`src/rtl/mm_refill_ctrl.sv`:
```
// mm_refill_ctrl: fetches the 2-word block around PC on a cache miss and
// delivers it to the instruction cache as one 64-bit fill strobe.
module mm_refill_ctrl #(
    parameter int ADDR_W = 32,
    parameter int CNT_W  = 20
) (
    input  logic              CLK,
    input  logic              RESET,
    input  logic [ADDR_W-1:0] PC,
    input  logic              HitWrite,
    input  logic              MEM_READY,
    input  logic [31:0]       MEM_RDATA,
    output logic              MEM_RD,
    output logic [ADDR_W-1:0] MEM_ADDR,
    output logic              Access_MM,
    output logic [63:0]       Data_MM,
    output logic [2:0]        index,
    output logic              BUSY,
    output logic [CNT_W-1:0]  CNT_REFILL,
    output logic [CNT_W-1:0]  CNT_STALL
);
    typedef enum logic [2:0] {IDLE, RD0, RD1, FILL, SETTLE} state_t;
    state_t state, next;
    logic [ADDR_W-1:2] blk_pc;
    logic [31:0] word0;
    logic pc_unused;
    assign pc_unused = ^PC[1:0];
    always_ff @(posedge CLK or posedge RESET) begin
        if (RESET) state <= IDLE;
        else       state <= next;
    end
    always_comb begin
        next = state;
        case (state)
            IDLE:    next = HitWrite  ? IDLE : RD0;
            RD0:     next = MEM_READY ? RD1  : RD0;
            RD1:     next = MEM_READY ? FILL : RD1;
            FILL:    next = SETTLE;
            default: next = IDLE;
        endcase
        MEM_RD    = (state == RD0) || (state == RD1);
        Access_MM = (state == FILL);
        BUSY      = (state != IDLE);
    end
    // Address and fill line are loaded on the edge entering the state that shows them.
    always_ff @(posedge CLK or posedge RESET) begin
        if (RESET) begin
            blk_pc     <= '0;
            word0      <= '0;
            MEM_ADDR   <= '0;
            Data_MM    <= '0;
            index      <= '0;
            CNT_REFILL <= '0;
            CNT_STALL  <= '0;
        end else begin
            if (state == IDLE && !HitWrite) begin
                blk_pc   <= PC[ADDR_W-1:2];
                MEM_ADDR <= {PC[ADDR_W-1:3], 3'b000};
            end
            if (state == RD0 && MEM_READY) begin
                word0    <= MEM_RDATA;
                MEM_ADDR <= {blk_pc[ADDR_W-1:3], 3'b100};
            end
            if (state == RD1 && MEM_READY) begin
                Data_MM <= {MEM_RDATA, word0};
                index   <= blk_pc[4:2];
            end
            if (state == FILL) CNT_REFILL <= CNT_REFILL + CNT_W'(1);
            if (state != IDLE) CNT_STALL  <= CNT_STALL + CNT_W'(1);
        end
    end
endmodule

```
`config.mk`:
```
export PLATFORM = ihp-sg13g2
export DESIGN_NAME = mm_refill_ctrl
export DESIGN_NICKNAME = d
export VERILOG_FILES = /design/src/rtl/mm_refill_ctrl.sv
export SDC_FILE = /design/constraint.sdc
export NUM_CORES = 1
export LEC_CHECK = 0
export ABC_AREA = 1
export BUFFER_PORTS_ARGS = -buffer_cell sg13g2_buf_2
export CAP_MARGIN = 20
export CORE_MARGIN = 20
export CORE_UTILIZATION = 40
export DETAILED_ROUTE_END_ITERATION = 10
export GPL_TIMING_DRIVEN = 0
export PLACE_DENSITY_LB_ADDON = 0.25
export SLEW_MARGIN = 20
export SYNTH_ARGS = -nofsm -noshare
export SYNTH_HDL_FRONTEND = slang
export SYNTH_SLANG_ARGS = --single-unit
```
`constraint.sdc`:
```
create_clock -name CLK -period 4.44 [get_ports CLK]
set_clock_uncertainty 0.05 [all_clocks]
set_input_delay 0.444 -clock CLK [delete_from_list [all_inputs] [get_ports CLK]]
set_output_delay 0.444 -clock CLK [all_outputs]
set_load 0.005 [all_outputs]
```
==> results of run 1 <==
==> cell families after synthesis <==
| group | Yosys count | share of synthesized area |
|---|---|---|
| and+or+nand+nor | 255 | 0.139 |
| DFF | 202 | 0.674 |
| buffers and inverters | 119 | 0.0486 |
| AOI/OAI and AO/OA | 102 | 0.0633 |
| muxes | 34 | 0.0420 |
| xor gates and xnor gates | 33 | 0.0326 |
| other | 1 | 0.000494 |
==> placed cells by master, fill, tap and decap left out, types with 12 or more instances in the layout <==
cell type and instances:
buf_2 206, dfrbpq_1 202, nand2_1 173, buf_1 101, o21ai_1 95, inv_1 84, nand3_1 35, mux2_1 34
buf_16 29, xnor2_1 24, nor2_1 12
==> layout make-up <==
cell class,instances,share of cell area
flip-flops and latches,202,0.536
multi-input cells,424,0.220
repair buffers,272,0.127
clock buffers,34,0.0776
inverters,84,0.0248
plain buffers,35,0.0139
tie cells,2,0.000786
==> synthesized netlist by cell type, drive strengths merged <==
cell type	n
dfrbpq	202
nand2	178
o21ai	95
inv	84
buf	35
nand3	35
mux2	34
xnor2	24
nor2	14
nor3	12
xor2	9
nor2b	7
a21oi	6
nand4	5
nand2b	2
a21o	1
nand3b	1
nor4	1
tielo	1
==> layer usage <==
| layer | up-vias | track usage |
|---|---|---|
| Metal5 | - | 0 |
| Metal2 | 2736 | 0.183 |
| Metal1 | 3158 | - |
| Metal4 | 0 | 0 |
| Metal3 | 21 | 0.128 |
==> critical path, delay by kind of cell, from the launching register on <==
kind	cells	cell delay (ns)
simple gates	6	0.68
buf+inv	6	0.73
flops	1	0.20
==> state kept, by name, indices dropped and copies added (netlist names) <==
name and count:
Data_MM 64, word0 32, MEM_ADDR 30, blk_pc 30
CNT_REFILL 20, CNT_STALL 20, index 3, state 3
==> power by group <==
group	switching, µW	internal [µW]	total, µW
logic	634	576	1210
clock network	530	1030	1560
registers	237	3460	3700
==> worst paths after layout <==
| kind | slack, ns | endpoint |
|---|---|---|
| worst min-delay path | 0.23 | CNT_STALL[19]$_DFFE_PP0P_ |
| worst max-delay path | 2.67 | CNT_REFILL[19]$_DFFE_PP0P_ |
| max in group asynchronous | 3.03 | Data_MM[37]$_DFFE_PP0P_ |
| min in group asynchronous | 0.54 | word0[29]$_DFFE_PP0P_ |
| worst max register to register | 2.67 | CNT_REFILL[19]$_DFFE_PP0P_ |
| worst min register to register | 0.23 | CNT_STALL[19]$_DFFE_PP0P_ |
==> per-stage QoR <==
| step | hold slack (ns) | area (µm²) | setup slack [ns] | std cells | utilization |
|---|---|---|---|---|---|
| finish | 0.227 | 18500 | 2.67 | 1053 | 0.522 |
| CTS | 0.230 | 18500 | 2.68 | 1053 | 0.522 |
| detailed placement | 0.223 | 17000 | 2.64 | 1019 | 0.481 |
| global placement | 0.219 | 16500 | -1.19 | 952 | 0.468 |
| floorplan | 0.218 | 14700 | 0.314 | 747 | - |
| global route | 0.246 | 18500 | 2.44 | 1053 | 0.522 |
==> summary.md, run 1 <==
| Metric | Value |
|---|---|
| Grt ovf | 0 |
| Clock buffer depth | 3 |
| CTS Hold Bufs | 0 |
| CP Data Arrival Time | 1.89 ns |
| Post-synth top area share | 0.674 |
| Routed Wire Length | 31200 µm |
| Max-slew violations | 0 |
| Slowest-stage cell, CP | buf_1 |
| Routed vias/inst | 5.62 |
| Endpoint class of the critical path | register |
| Initial antenna violation count | 0 |
| Leakage | 1.18 µW |
| Hold path start | CNT_STALL[19]$_DFFE_PP0P_ |
| DIE AREA | 53600 µm² |
| Final period demand of the worst path | 1.77 ns |
| Synthesized area | 14700 µm² |
| First-pass GRT wire length | 47700 µm |
| Area of the multi-input gates | 4060 µm² |
| Core Region | 35400 µm² |
| CTS H-Tree Depth | 2 |
| CP dominant cell by count | inv_1 |
| Max Cap Viol | 0 |
| Postcts setup bufs | 0 |
| Total track usage | 0.0766 |
| Vias | 5915 |
| Fin Setup TNS | 0 ns |
| Area Overhead vs Synth | 25.8% |
| Hpwl dp | 24600 µm |
| Die height | 232 µm |
| N_taps | 0 |
| Total design power | 6470 µW |
| Metal3 wire length | 14700 µm |
| Max-fanout violation count | 0 |
| Setup crit start | state[1]$_DFF_PP0_ |
| Synth top area cells | dfrbpq_1 67%, nand2_1 8.6%, o21ai_1 5.9% |
| CTS buffer count | 31 |
| Slew headroom | 0.868 |
| CTS clock-pin slew for the worst setup and hold paths | 0.03 ns |
| I/O pins | 210 |
| # setup viols final | 0 |
| Number of global-route vias before repair | 6646 |
| Avg WL per Cell | 29.7 µm |
| Remaining routing DRC violations | 0 |
| Worst-skew pair later-pin latency | 0.30 ns |
| Syn_area_per_cell | 19.7 µm² |
| Share of cells above drive strength 1 | 0.240 |
| Syn Inst Count | 746 |
| Antenna-violating nets left | 0 |
| Pwr dens | 350 nW/µm² |
| Hold depth | 1 |
| Highest Signal Layer | Metal4 |
| Post_cts resized | 0 |
| Hold Vio Cnt, Final | 0 |
| Yosys warning count | 1 |
| Synth Register Bits | 202 |
| R2R depth | 12 |
| Final Cycle Share | 0.399 |
| Seq/Total Area, Yosys | 0.674 |
| Required time of the worst setup path | 4.56 ns |
| Worst Hold Class | register to register |
| CTS Sinks | 202 |
| CP max stage delay | 0.22 ns |
| Clk Tree Root Cell | buf_8 |
| Diode count | 0 |
| Worst-Margin Slew | 0.331 ns |
| Startpoint Class | register |
| IO Port Bufs | 205 |
| Peak VDD IR | 17800 µV |
| Initial core utilization | 0.415 |
| DR iter-0 viols | 248 |
| Filler Cell Count | 1962 |
| CTS tree | done |
| Synth area leader | dfrbpq_1 |
| Die width | 232 µm |
| Peak Freq | 565 MHz |
| Nets | 1120 |
| CP Cell Sequence | inv_1 > nor3_1 > buf_2 > buf_1 > buf_1 > inv_1 > nor2_1 > inv_1 > nor3_1 > nand4_1 > nand2_1 > nand2_1 |
| Status | finished, final reports clean |
| Reg area | 9900 µm² |
| Worst Path Max Fanout | 8 |
| RSZ-0062 raised after global routing | no |
| Gpl congestion | 0.595 |
| Largest net degree at the start of global routing | 9 |
| Synth unique cells | 24 |
| Metal2 wire length | 16400 µm |
| DRT Pass-1 Iters | 4 |
| WS Path Type | register to register |
| Row count | 49 |
| Metal4 Wirelength | 154 µm |
| Reg-to-Reg Start | state[1]$_DFF_PP0_ |
No activity file was read; power rests on OpenSTA's default activity.
==> inputs of run 2 (changes only) <==
==> constraint.sdc (replaced) <==
create_clock -name CLK -period 1.7 [get_ports CLK]
set_clock_uncertainty 0.05 [all_clocks]
set_input_delay 0.17 -clock CLK [delete_from_list [all_inputs] [get_ports CLK]]
set_output_delay 0.17 -clock CLK [all_outputs]
set_load 0.005 [all_outputs]
==> run 2 against run 1 <==
Against the previous run:
- register-to-register slack got worse by 2.5 ns
- wire length grew 0.47%
- first-iteration DRC count down 9.3%
- combinational power grew to 2.6 times the previous value
- design area up 2.2%
- via count up 1.0%
- non-clock buffer count rose by 23
- worst setup slack lost 2.5 ns
- power increased to 2.6 times the previous value
- core utilization grew 1.1 points
- sequential power increased to 2.6 times the previous value
==> summary.md, run 2 (synthesized netlist as in run 1, its figures left out) <==
| Metric | Value |
|---|---|
| Max-slew violations | 0 |
| Routed Wire Length | 31400 µm |
| Initial core utilization | 0.415 |
| Final period demand of the worst path | 1.54 ns |
| N_taps | 0 |
| Vias | 5975 |
| DR iter-0 viols | 225 |
| Row count | 49 |
| Endpoint class of the critical path | register |
| Regs by FF count | Data_MM x64, word0 x32 |
| Slew headroom | 0.881 |
| CTS clock-pin slew for the worst setup and hold paths | 0.03 ns |
| Metal3 wire length | 14300 µm |
| Share of cells above drive strength 1 | 0.239 |
| Final Cycle Share | 0.905 |
| Critical path buffers and inverters | 5 |
| Initial antenna violation count | 0 |
| Setup ws final | 0.161 ns |
| Remaining routing DRC violations | 0 |
| Max reg flops | 64 |
| Hold Vio Cnt, Final | 0 |
| WS Path Type | register to register |
| Die width | 232 µm |
| Diode count | 0 |
| Routed vias/inst | 5.55 |
| Peak VDD IR | 12800 µV |
| Dpl cells | 1019 |
| DRT Pass-1 Iters | 4 |
| # setup viols final | 0 |
| CTS buffer count | 31 |
| Non-Filler Instances | 1076 |
| Utilization after layout | 0.533 |
| Critical path's top delay family | buffers and inverters |
| CP Cell Sequence | nor2_1 > nand3_1 > buf_1 > buf_1 > buf_1 > buf_1 > buf_1 > mux2_1 |
| Metal2 wire length | 16700 µm |
| CTS H-Tree Depth | 2 |
| Filler Cell Count | 1933 |
| Core Region | 35400 µm² |
| Total design power | 16900 µW |
| Largest Register | Data_MM |
| Number of global-route vias before repair | 6521 |
| CP dominant cell by count | buf_1 |
| Pre-CTS setup slack | -0.0316 ns |
| Area Overhead vs Synth | 28.5% |
| Clk Tree Root Cell | buf_8 |
| Worst-skew pair later-pin latency | 0.29 ns |
| Startpoint Class | register |
| Avg WL per Cell | 29.2 µm |
| RSZ-0062 raised after global routing | no |
| CP Data Arrival Time | 1.67 ns |
| Largest net degree at the start of global routing | 9 |
| Grt ovf | 0 |
| CP max stage delay | 0.23 ns |
| Clock buffer depth | 3 |
| Worst Path Max Fanout | 8 |
| Commonest non-fill, non-tap cell in the layout | buf_2 |
| Status | finished, final reports clean |
| Hpwl dp | 24800 µm |
| Required time of the worst setup path | 1.83 ns |
| Nets | 1143 |
| Antenna-violating nets left | 0 |
| IO Port Bufs | 205 |
| I/O pins | 210 |
| Total track usage | 0.0762 |
| Metal4 Wirelength | 362 µm |
| CTS tree | done |
| DIE AREA | 53600 µm² |
| Peak Freq | 650 MHz |
| Leakage | 1.16 µW |
| First-pass GRT wire length | 47400 µm |
| Max Cap Viol | 0 |
| Pwr dens | 896 nW/µm² |
| Worst Hold Class | input port to register |
| Max-fanout violation count | 0 |
| Commonest non-fill, non-tap cells in the layout | 206 x buf_2, 202 x dfrbpq_1, 173 x nand2_1 |
| CTS Sinks | 202 |
| Slowest-stage cell, CP | buf_1 |
| Die height | 232 µm |
| Worst-Margin Slew | 0.298 ns |
| Gpl congestion | 0.589 |
[run 2: power by group]
group,total [µW],internal [µW],switching [µW]
combinational,3190,1530,1660
sequential,9680,9040,634
clock,4040,2680,1360
[run 2: repair_timing]
action | 4_1_cts | 5_1_grt
pin swaps | 0 | 2
endpoints found under the hold margin | 22 | 1
hold buffers | 22 | 1
gates resized for setup | 1 | 3
setup buffers | 0 | 1
setup endpoints to repair | 1 | 4
[run 2: worst paths after layout]
check	cells after the start	startpoint	slack (ns)	endpoint
max	8	state[2]$_DFF_PP0_	0.16	Data_MM[6]$_DFFE_PP0P_
min	3	MEM_RDATA[1]	0.02	word0[1]$_DFFE_PP0P_
max reg2reg	8	state[2]$_DFF_PP0_	0.16	Data_MM[6]$_DFFE_PP0P_
min reg2reg	1	CNT_STALL[19]$_DFFE_PP0P_	0.23	CNT_STALL[19]$_DFFE_PP0P_
max in group asynchronous	7	RESET	0.47	CNT_STALL[10]$_DFFE_PP0P_
min in group asynchronous	3	RESET	0.17	word0[31]$_DFFE_PP0P_
[run 2: final cells by class]
type | instances | area (µm²) | area share
sequential | 202 | 9900 | 0.525
buffer | 35 | 256 | 0.0136
multi-input combinational | 424 | 4070 | 0.216
timing repair buffer | 295 | 2730 | 0.145
inverter | 84 | 463 | 0.0245
clock buffer | 34 | 1430 | 0.0760
tie | 2 | 14.5 | 0.000769
[run 2: metrics by stage]
step | hold slack, ns | cell area (µm²) | TNS [ns]
after global routing | 0.000983 | 18900 | 0
after floorplan | 0.218 | 14700 | 0
after detailed placement | 0.223 | 17000 | -0.0316
final | 0.0192 | 18900 | 0
after global placement | 0.219 | 16600 | -16.38
after CTS | 0.000692 | 18800 | 0
[run 2: layer usage]
| metal | GRT usage | vias to the layer above | share of wire |
|---|---|---|---|
| Metal1 | - | 3219 | - |
| Metal2 | 0.184 | 2709 | 0.53 |
| Metal3 | 0.125 | 47 | 0.46 |
| Metal4 | 0.00202 | 0 | 0.012 |
| Metal5 | 0 | - | 0 |
[run 2: tightest hold or removal path, cell delays in order]
cell	delay (ns)
buf_2	0.06
inv_1	0.04
o21ai_1	0.06
